--- src/rtl/axi_pkg.sv ---
// Shared AXI4 encodings, the AxSIZE helper and the burst master state type.
package axi_pkg;

    localparam logic [1:0] BURST_FIXED = 2'b00;
    localparam logic [1:0] BURST_INCR  = 2'b01;
    localparam logic [1:0] BURST_WRAP  = 2'b10;

    localparam logic [1:0] RESP_OKAY   = 2'b00;
    localparam logic [1:0] RESP_EXOKAY = 2'b01;
    localparam logic [1:0] RESP_SLVERR = 2'b10;
    localparam logic [1:0] RESP_DECERR = 2'b11;

    localparam logic [2:0] SIZE_1  = 3'd0;
    localparam logic [2:0] SIZE_2  = 3'd1;
    localparam logic [2:0] SIZE_4  = 3'd2;
    localparam logic [2:0] SIZE_8  = 3'd3;
    localparam logic [2:0] SIZE_16 = 3'd4;

    // Bus width in bits -> AxSIZE encoding (bytes per beat as log2).
    function automatic logic [2:0] size_of(input int width);
        logic [2:0] size;
        case (width)
            8:       size = SIZE_1;
            16:      size = SIZE_2;
            32:      size = SIZE_4;
            64:      size = SIZE_8;
            128:     size = SIZE_16;
            default: size = SIZE_4;
        endcase
        return size;
    endfunction

    typedef enum logic [2:0] {
        IDLE,
        WADDR_DATA,
        WRESP,
        RADDR,
        RDATA
    } burst_state_t;

endpackage

--- src/rtl/axi_beat_gen.sv ---
// Beat counter and incrementing data pattern shared by the write and read paths.
module axi_beat_gen #(
    parameter int DATA_W = 32
) (
    input  logic              clk,
    input  logic              rst_n,
    input  logic              load,
    input  logic              advance,
    input  logic [DATA_W-1:0] seed,
    input  logic [7:0]        len,
    output logic [DATA_W-1:0] data,
    output logic              last
);

    logic [DATA_W-1:0] pattern;
    logic [7:0]        idx;
    logic [7:0]        len_q;

    // Restart on a new command, then step pattern and index once per accepted beat.
    always_ff @(posedge clk or negedge rst_n) begin
        if (!rst_n) begin
            pattern <= '0;
            idx     <= '0;
            len_q   <= '0;
        end else if (load) begin
            pattern <= seed;
            idx     <= '0;
            len_q   <= len;
        end else if (advance) begin
            pattern <= pattern + DATA_W'(1);
            idx     <= idx + 8'd1;
        end
    end

    assign data = pattern;
    assign last = (idx == len_q);

endmodule

--- src/rtl/axi4_burst_master.sv ---
// AXI4 INCR burst master: one write (AW/W/B) or read (AR/R) burst per accepted
// command, writing seed+i and checking reads against the same pattern.
module axi4_burst_master
    import axi_pkg::*;
#(
    parameter int C_ADDR_WIDTH   = 32,
    parameter int C_DATA_WIDTH   = 32,
    parameter int C_ID_WIDTH     = 1,
    parameter int C_ERRCNT_WIDTH = 16
) (
    input  logic                      ACLK,
    input  logic                      ARESETN,

    input  logic                      cmd_valid,
    output logic                      cmd_ready,
    input  logic                      cmd_write,
    input  logic [C_ID_WIDTH-1:0]     cmd_id,
    input  logic [C_ADDR_WIDTH-1:0]   cmd_addr,
    input  logic [7:0]                cmd_len,
    input  logic [C_DATA_WIDTH-1:0]   cmd_seed,
    input  logic [7:0]                cmd_bwait,
    output logic                      done,
    output logic                      resp_err,
    output logic [C_ERRCNT_WIDTH-1:0] mismatch_cnt,
    input  logic                      err_clr,

    output logic [C_ID_WIDTH-1:0]     M_AXI_AWID,
    output logic [C_ADDR_WIDTH-1:0]   M_AXI_AWADDR,
    output logic [7:0]                M_AXI_AWLEN,
    output logic [2:0]                M_AXI_AWSIZE,
    output logic [1:0]                M_AXI_AWBURST,
    output logic                      M_AXI_AWVALID,
    input  logic                      M_AXI_AWREADY,

    output logic [C_DATA_WIDTH-1:0]   M_AXI_WDATA,
    output logic [C_DATA_WIDTH/8-1:0] M_AXI_WSTRB,
    output logic                      M_AXI_WLAST,
    output logic                      M_AXI_WVALID,
    input  logic                      M_AXI_WREADY,

    input  logic [C_ID_WIDTH-1:0]     M_AXI_BID,
    input  logic [1:0]                M_AXI_BRESP,
    input  logic                      M_AXI_BVALID,
    output logic                      M_AXI_BREADY,

    output logic [C_ID_WIDTH-1:0]     M_AXI_ARID,
    output logic [C_ADDR_WIDTH-1:0]   M_AXI_ARADDR,
    output logic [7:0]                M_AXI_ARLEN,
    output logic [2:0]                M_AXI_ARSIZE,
    output logic [1:0]                M_AXI_ARBURST,
    output logic                      M_AXI_ARVALID,
    input  logic                      M_AXI_ARREADY,

    input  logic [C_ID_WIDTH-1:0]     M_AXI_RID,
    input  logic [C_DATA_WIDTH-1:0]   M_AXI_RDATA,
    input  logic [1:0]                M_AXI_RRESP,
    input  logic                      M_AXI_RLAST,
    input  logic                      M_AXI_RVALID,
    output logic                      M_AXI_RREADY
);

    localparam logic [2:0] AXSIZE = size_of(C_DATA_WIDTH);

    burst_state_t state;
    burst_state_t state_next;

    logic [C_ID_WIDTH-1:0]   id_q;
    logic [C_ADDR_WIDTH-1:0] addr_q;
    logic [7:0]              len_q;
    logic [7:0]              bwait_q;
    logic [7:0]              wait_cnt;
    logic                    aw_done;
    logic                    w_done;

    logic                    cmd_fire;
    logic                    aw_hs;
    logic                    w_hs;
    logic                    b_hs;
    logic                    ar_hs;
    logic                    r_hs;
    logic                    aw_ok;
    logic                    w_ok;
    logic                    r_end;
    logic                    resp_evt;
    logic                    mismatch_evt;
    logic [C_DATA_WIDTH-1:0] beat_data;
    logic                    beat_last;
    logic                    unused_ids;

    // Response IDs are not checked; only one burst is ever in flight.
    assign unused_ids = ^{M_AXI_BID, M_AXI_RID};

    assign cmd_fire = cmd_valid && (state == IDLE);
    assign aw_hs    = M_AXI_AWVALID && M_AXI_AWREADY;
    assign w_hs     = M_AXI_WVALID && M_AXI_WREADY;
    assign b_hs     = M_AXI_BVALID && M_AXI_BREADY;
    assign ar_hs    = M_AXI_ARVALID && M_AXI_ARREADY;
    assign r_hs     = M_AXI_RVALID && M_AXI_RREADY;

    // AW and W complete independently; either may finish first.
    assign aw_ok = aw_done || aw_hs;
    assign w_ok  = w_done || (w_hs && beat_last);

    // A read ends on RLAST, or on the final expected beat if RLAST never shows.
    assign r_end = r_hs && (M_AXI_RLAST || beat_last);

    assign resp_evt = (b_hs && (M_AXI_BRESP != RESP_OKAY)) ||
                      (r_hs && ((M_AXI_RRESP != RESP_OKAY) || (M_AXI_RLAST != beat_last)));
    assign mismatch_evt = r_hs && (M_AXI_RDATA != beat_data);

    axi_beat_gen #(
        .DATA_W (C_DATA_WIDTH)
    ) u_beat_gen (
        .clk     (ACLK),
        .rst_n   (ARESETN),
        .load    (cmd_fire),
        .advance (w_hs || r_hs),
        .seed    (cmd_seed),
        .len     (cmd_len),
        .data    (beat_data),
        .last    (beat_last)
    );

    // Capture the command fields so the bus payload stays stable for the whole burst.
    always_ff @(posedge ACLK or negedge ARESETN) begin
        if (!ARESETN) begin
            id_q    <= '0;
            addr_q  <= '0;
            len_q   <= '0;
            bwait_q <= '0;
        end else if (cmd_fire) begin
            id_q    <= cmd_id;
            addr_q  <= cmd_addr;
            len_q   <= cmd_len;
            bwait_q <= cmd_bwait;
        end
    end

    // Remember which of the AW and WLAST handshakes has already happened.
    always_ff @(posedge ACLK or negedge ARESETN) begin
        if (!ARESETN) begin
            aw_done <= 1'b0;
            w_done  <= 1'b0;
        end else if (cmd_fire) begin
            aw_done <= 1'b0;
            w_done  <= 1'b0;
        end else begin
            if (aw_hs) begin
                aw_done <= 1'b1;
            end
            if (w_hs && beat_last) begin
                w_done <= 1'b1;
            end
        end
    end

    // Delay counter for BREADY; it sits at bwait once the wait has elapsed.
    always_ff @(posedge ACLK or negedge ARESETN) begin
        if (!ARESETN) begin
            wait_cnt <= '0;
        end else if (cmd_fire) begin
            wait_cnt <= '0;
        end else if ((state == WRESP) && (wait_cnt != bwait_q)) begin
            wait_cnt <= wait_cnt + 8'd1;
        end
    end

    // State register.
    always_ff @(posedge ACLK or negedge ARESETN) begin
        if (!ARESETN) begin
            state <= IDLE;
        end else begin
            state <= state_next;
        end
    end

    // Next-state logic.
    always_comb begin
        state_next = state;
        case (state)
            IDLE:       if (cmd_valid) state_next = cmd_write ? WADDR_DATA : RADDR;
            WADDR_DATA: if (aw_ok && w_ok) state_next = WRESP;
            WRESP:      if (b_hs) state_next = IDLE;
            RADDR:      if (ar_hs) state_next = RDATA;
            RDATA:      if (r_end) state_next = IDLE;
            default:    state_next = IDLE;
        endcase
    end

    // Bus outputs decoded from the state; payloads read zero outside their phase.
    always_comb begin
        cmd_ready     = 1'b0;
        M_AXI_AWID    = '0;
        M_AXI_AWADDR  = '0;
        M_AXI_AWLEN   = '0;
        M_AXI_AWSIZE  = '0;
        M_AXI_AWBURST = '0;
        M_AXI_AWVALID = 1'b0;
        M_AXI_WDATA   = '0;
        M_AXI_WSTRB   = '0;
        M_AXI_WLAST   = 1'b0;
        M_AXI_WVALID  = 1'b0;
        M_AXI_BREADY  = 1'b0;
        M_AXI_ARID    = '0;
        M_AXI_ARADDR  = '0;
        M_AXI_ARLEN   = '0;
        M_AXI_ARSIZE  = '0;
        M_AXI_ARBURST = '0;
        M_AXI_ARVALID = 1'b0;
        M_AXI_RREADY  = 1'b0;
        case (state)
            IDLE: begin
                cmd_ready = 1'b1;
            end
            WADDR_DATA: begin
                M_AXI_AWID    = id_q;
                M_AXI_AWADDR  = addr_q;
                M_AXI_AWLEN   = len_q;
                M_AXI_AWSIZE  = AXSIZE;
                M_AXI_AWBURST = BURST_INCR;
                M_AXI_AWVALID = !aw_done;
                M_AXI_WDATA   = beat_data;
                M_AXI_WSTRB   = '1;
                M_AXI_WLAST   = beat_last;
                M_AXI_WVALID  = !w_done;
            end
            WRESP: begin
                M_AXI_BREADY = (wait_cnt == bwait_q);
            end
            RADDR: begin
                M_AXI_ARID    = id_q;
                M_AXI_ARADDR  = addr_q;
                M_AXI_ARLEN   = len_q;
                M_AXI_ARSIZE  = AXSIZE;
                M_AXI_ARBURST = BURST_INCR;
                M_AXI_ARVALID = 1'b1;
            end
            RDATA: begin
                M_AXI_RREADY = 1'b1;
            end
            default: begin
            end
        endcase
    end

    // One-cycle completion pulse the cycle after the final handshake.
    always_ff @(posedge ACLK or negedge ARESETN) begin
        if (!ARESETN) begin
            done <= 1'b0;
        end else begin
            done <= ((state == WRESP) && b_hs) || ((state == RDATA) && r_end);
        end
    end

    // Sticky error flag and saturating mismatch count; a clear beats a same-cycle error.
    always_ff @(posedge ACLK or negedge ARESETN) begin
        if (!ARESETN) begin
            resp_err     <= 1'b0;
            mismatch_cnt <= '0;
        end else if (err_clr) begin
            resp_err     <= 1'b0;
            mismatch_cnt <= '0;
        end else begin
            if (resp_evt) begin
                resp_err <= 1'b1;
            end
            if (mismatch_evt && (mismatch_cnt != '1)) begin
                mismatch_cnt <= mismatch_cnt + C_ERRCNT_WIDTH'(1);
            end
        end
    end

endmodule

--- config.mk ---
export PLATFORM = ihp-sg13g2
export DESIGN_NAME = axi4_burst_master
export DESIGN_NICKNAME = d
export VERILOG_FILES = /design/src/rtl/axi_pkg.sv /design/src/rtl/axi_beat_gen.sv /design/src/rtl/axi4_burst_master.sv
export SDC_FILE = /design/constraint.sdc
export NUM_CORES = 1
export LEC_CHECK = 0
export BUFFER_PORTS_ARGS = -buffer_cell sg13g2_buf_2
export CORE_AREA = 22 22 190 193
export CTS_CLUSTER_SIZE = 4
export DETAILED_ROUTE_END_ITERATION = 8
export DIE_AREA = 0 0 212 215
export PLACE_DENSITY = 0.82
export SLEW_MARGIN = 20
export SYNTH_ARGS = -nofsm -noshare
export SYNTH_HDL_FRONTEND = slang
export SYNTH_HIERARCHICAL = 1
export SYNTH_SLANG_ARGS = --single-unit
--- constraint.sdc ---
create_clock -name ACLK -period 2.2 [get_ports ACLK]
set_input_delay 0.33 -clock ACLK [delete_from_list [all_inputs] [get_ports ACLK]]
set_output_delay 0.33 -clock ACLK [all_outputs]
set_load 0.05 [all_outputs]
[Word-level counts from Yosys, hierarchy flattened]
Index checks and enable logic that the tools add are counted.
Word-level totals
  word-level logic and storage cells: 107
  latch bits: 0
  RAM bits: 0
  register bits after elaboration: 120
  memory bits (read-only): 0
  memories: 0
Operators by class
  multiply operators: 0
  reductions and logical operators: 35
  add/sub/neg operators: 4
  div/mod/pow operators: 0
  $lt $le $gt $ge: 0
  equal/unequal tests: 15
  shifts and indexed selects: 0
  multiplexer cells: 40
  bitwise logic cells: 0
Operator list (count)
  $mux W32: 5
  $mux W8: 6
  $add A32 B1 Y32 const B: 1
  $mux W16: 2
  $ne A32 B32 Y1: 1
  $mux W1: 17
  $add A16 B1 Y16 const B: 1
  $add A8 B1 Y8 const B: 2
  $eq A8 B8 Y1: 2
  $logic_and A1 B1 Y1: 16
  $ne A16 B16 Y1 const B: 1
  $reduce_bool A2 Y1: 8
  $mux W3: 5
  $pmux W3 S5: 1
  $ne A2 B2 Y1 const B: 5
  $ne A8 B8 Y1: 1
  $logic_or A1 B1 Y1: 7
  $eq A3 B2 Y1 const B: 2
  $mux W2: 3
  $reduce_and A5 Y1: 1
  $mux W4: 1
  $eq A3 B1 Y1 const B: 1
  $eq A3 B3 Y1 const B: 1
  $logic_not A3 Y1: 1
  other kinds (2): 3

[Logic depth before layout (Yosys ltp)]
  word-level depth: 8
  gate-level depth with buffers: 13

[Hierarchy]
Netlist, hierarchy kept.
Modules (own cells, without submodules)
  axi4_burst_master: instances 1, area an instance 8961.3 um2, seq. area each 3919.1 um2, cells an instance 530
  axi_beat_gen: instances 1, area an instance 4980.5 um2, seq. area each 2351.5 um2, cells an instance 297

[Worst setup path before layout]
OpenSTA, ideal clock, no wires.
  path type: reg-to-reg
  from: reg state[2]
  to: reg u_beat_gen.pattern[29], in the netlist u_beat_gen/data[29]
  library setup time: 121 ps
  data arrival time: 2036 ps
  cell stages (with the launch flop): 12
  setup slack: 43 ps
  path through: dfrbpq_1 buf_1 nand2b_1 nor3_1 a21o_1 buf_8 and4_2 nand4_1 buf_4 buf_8 or4_1 nand3_1
Between the ends
  cells in the longest elaborated chain, start to end: 5
  elaborated cells between the ends (all ways): 11
  those cells by class: eq/ne (2); mux (3); reduce/logical (6)
RTL lines
  from (decl): RTL line axi4_burst_master.sv:64  | burst_state_t state;
  from (signal assigned): RTL line axi4_burst_master.sv:173  | state <= state_next;
  $eq A3 B1 Y1: RTL line axi4_burst_master.sv:211  | case (state)
  $mux W1: RTL line axi4_burst_master.sv:211
  net M_AXI_WVALID: RTL line axi4_burst_master.sv:38  | output logic M_AXI_WVALID,
  $logic_and A1 B1 Y1: RTL line axi4_burst_master.sv:95  | assign w_hs = M_AXI_WVALID && M_AXI_WREADY;
  $logic_or A1 B1 Y1: RTL line axi4_burst_master.sv:117  | .advance (w_hs || r_hs),
  $reduce_bool A2 Y1 (no source line)
  to (signal assigned): RTL line axi_beat_gen.sv:30  | pattern <= pattern + DATA_W'(1);
  to (decl): RTL line axi_beat_gen.sv:15  | logic [DATA_W-1:0] pattern;
The timed path passes the listed nets, and every way through them passes these cells.
A chain may end at the register's enable or synchronous reset.

[Worst setup path after layout]
  from: reg state[1]
  to: out M_AXI_AWLEN[0]
Between the ends
  cells in the longest elaborated chain, start to end: 2
RTL lines
  $eq A3 B1 Y1: RTL line axi4_burst_master.sv:211
  $mux W8: RTL line axi4_burst_master.sv:211
  to (decl): RTL line axi4_burst_master.sv:29  | output logic [7:0] M_AXI_AWLEN,
Every way passes these cells.

==> flow_metrics.tcl <==
set metrics [dict create \
    status "finished with violations" \
    violations "fanout limit" \
    synthFlopType "dfrbpq_1" \
    postSynthCellCount 827 \
    use_metal2_pct 24.3 \
    min_path_type "in2reg" \
    h-tree-depth 5 \
    die_x_um 212 \
    use_metal3_pct 15.9 \
    grt_max_degree 17 \
    drv_slew 0 \
    hold_depth 3 \
    vias_per_cell 5.89 \
    fin_nets 1310 \
    tap_cells 0 \
    synth.avg_cell_area_um2 16.9 \
    skew_ps 15.7 \
    top_usage_layer "Metal2" \
    crit_type "reg2out" \
    netlist_area_um2 13900 \
    cts_tree "done" \
    synth_comb_area_leader "simple AND/OR/NAND/NOR gates" \
    synth_mux_area_share_pct 9.76 \
    finalCritPeriodShare_pct 92.3 \
    worstHoldStart "cmd_seed[6]" \
    synth-seq-cells 128 \
    num_antenna_cells 0 \
    ir_drop_v 0.00621 \
    worst_pin_slew_ps 432 \
    start_util_pct 48.9 \
    drt_iter0_drc 333 \
    sw_frac_of_total_pct 29.6 \
    clkTransAtPathRegs_ps 20 \
    dp_worst_setup_slack_ps 263 \
    numPortBuffers 274 \
    required_ps 1870 \
    p_clk_share_pct 26.8 \
    grt_use_metal4_pct 0 \
    slew_headroom_pct 82.8 \
    reg2reg_from "state[0]" \
    powerDensity_nw_per_um2 621 \
    grt_pass1_vias 6972 \
    dr_total_vias 6942 \
    fillers 1412 \
    postRouteAntennaNets 0 \
    min_period_ps 2030 \
    top_level_ports 283 \
    grt_pass1_wl_um 50200 \
    avgRoutedWirePerCell_um 28.9 \
    p_int_w 0.00789 \
    setup_ws_ps 170 \
    seq_area_frac_synth_pct 45.0 \
    fp.dieArea_um2 45600 \
    synth_cell_type_count 35 \
    clockRootBuffer "buf_8" \
    yosysWarnings 4 \
    antenna_found_initial 0 \
    fmax_mhz 493 \
    synth_compound_area_share_pct 5.56 \
    clk_path_buf_depth 3 \
    grt_use_total_pct 9.80 \
    grt_overflow 0 \
    yosys.area_share.simple_pct 26.9 \
    power.leakage_nw 795 \
    rows 45 \
    crit_start "state[1]" \
    area_growth_pct 29.3 \
    drtPass1Iterations 4 \
    ff2ff_path_depth 8 \
    cap_violations 0 \
    cts.sinks 128 \
    totalWireLength_um 34100 \
    drv_fanout 1 \
    synthXorXnorAreaFrac_pct 7.39 \
    fp.dieH_um 215 \
    setup_viol 0 \
    final.setup.tns_ps 0 \
    clock_latency_ps 370 \
    switchingPower_w 0.00331 \
    seq_power_share_pct 44.3 \
    core_area_um2 28500 \
    drc 0 \
    drive_above_1_share_pct 29.5 \
    hold_violations 0 \
    hpwl_um 27400 \
    comb_power_share_pct 29.0 \
    cp.arrival_ps 1700 \
    cts_buffers 49 \
    cp_max_fo 8 \
    critPathCaptureType "output pin" \
    gp_congestion 0.633 \
    rsz0062_at_grt "false" \
    critPathLaunchType "flop" \
]
==> flip-flops by register name, indices dropped and copies added (netlist names) <==
signal	flops
u_beat_gen/len_q	8
u_beat_gen/idx	8
addr_q	32
state	3
w_done	1
resp_err	1
aw_done	1
wait_cnt	8
u_beat_gen/data	32
mismatch_cnt	16
done	1
len_q	8
id_q	1
bwait_q	8
==> per-stage QoR <==
stage | power (W) | cells | utilization [%] | cell area (um^2) | hold WS, ps
6_report | 0.0112 | 1178 | 63.3 | 18000 | 132
5_1_grt | 0.0117 | 1178 | 63.3 | 18000 | 96.9
4_1_cts | 0.0112 | 1178 | 63.3 | 18000 | 104
3_5_place_dp | 0.00820 | 1129 | 58.0 | 16500 | 289
3_3_place_gp | 0.00812 | 1129 | 58.0 | 16500 | 286
2_1_floorplan | 0.00720 | 832 | - | 14000 | 273
==> layout by cell type, fill, tap and decap left out, types with 2 or more instances in the layout <==
cell type    n
nand2b_1     6
nor4_2       4
a21o_1       8
or4_1       16
and2_1     130
nor2_2       2
or3_1        2
nor4_1       3
nor2_1      43
buf_16      16
and4_1      11
inv_1       11
buf_2      279
a21oi_2      9
xor2_1      24
nor3_1       5
xnor2_1     47
a21oi_1     14
and3_1      11
buf_8       35
dfrbpq_1   128
nand4_1     42
tielo        6
mux2_1      75
nand3_1     41
buf_1       89
a221oi_1     6
o21ai_1     35
nor2b_1     30
nand2_1     45
==> worst max-delay path, cell delays in order, from the launching register on <==
cell and delay, ps:
dfrbpq_1 180, buf_1 150, buf_1 160, nor2_2 200, buf_2 210, buf_1 170
and2_1 130, buf_2 150
==> worst paths after layout <==
| check | slack, ps | to |
|---|---|---|
| worst min-delay path | 130 | u_beat_gen/data[6] |
| worst min register to register | 300 | aw_done |
| max in group asynchronous | 1270 | addr_q[15] |
| worst max register to register | 280 | u_beat_gen/data[21] |
| worst max-delay path | 170 | M_AXI_AWLEN[0] |
| min in group asynchronous | 230 | u_beat_gen/data[10] |
==> cell type report <==
type	instances	area (um^2)	area share, %
tie cells	6	43.5	0.241
flip-flops and latches	128	6270	34.8
repair buffers	370	3220	17.9
multi-input cells	613	6920	38.4
clock buffers	49	1500	8.34
inverters	12	67.1	0.372
==> power groups by stage <==
| stage | Sequential, W | Clock [W] | Combinational, W |
|---|---|---|---|
| 6_report | 0.00496 | 0.00300 | 0.00324 |
| 4_1_cts | 0.00496 | 0.00303 | 0.00325 |
| 5_1_grt | 0.00504 | 0.00315 | 0.00348 |
| 3_5_place_dp | 0.00497 | 0 | 0.00322 |
| 3_3_place_gp | 0.00495 | 0 | 0.00317 |
| 2_1_floorplan | 0.00475 | 0 | 0.00245 |
==> kinds of logic after synthesis <==
logic type,after synthesis
AND/OR/NAND/NOR,394
flip-flops,128
buffers and inverters,85
multiplexers,75
AO/OA/AOI/OAI,73
XOR/XNOR,71
other,1
==> synthesized netlist by cell type (all sizes together), types with 2 or more instances <==
master / number / area, um^2
a21o: 8 / 102
a21oi: 23 / 258
a221oi: 6 / 87.1
and2: 130 / 1180
and3: 11 / 140
and4: 12 / 176
buf: 73 / 677
dfrbpq: 128 / 6270
inv: 12 / 67.1
mux2: 75 / 1360
nand2: 46 / 337
nand2b: 6 / 54.4
nand3: 41 / 372
nand4: 42 / 457
nor2: 45 / 330
nor2b: 30 / 272
nor3: 5 / 45.4
nor4: 7 / 120
o21ai: 35 / 318
or3: 2 / 25.4
or4: 16 / 232
xnor2: 47 / 682
xor2: 24 / 348
==> timing repair <==
action                     in CTS  in global routing
gates resized for setup         1                  0
setup endpoints to repair       3                  0
setup buffers                   0                  0
hold buffers                    0                  0
==> metal layers <==
metal / part of all wire [%] / wire (um) / vias up
Metal1: - / - / 3639
Metal2: 53 / 18100 / 3165
Metal3: 45 / 15400 / 138
Metal4: 1.7 / 587 / 0
Metal5: 0 / 0 / -
Note: power is estimated with default switching activity, not from simulation.
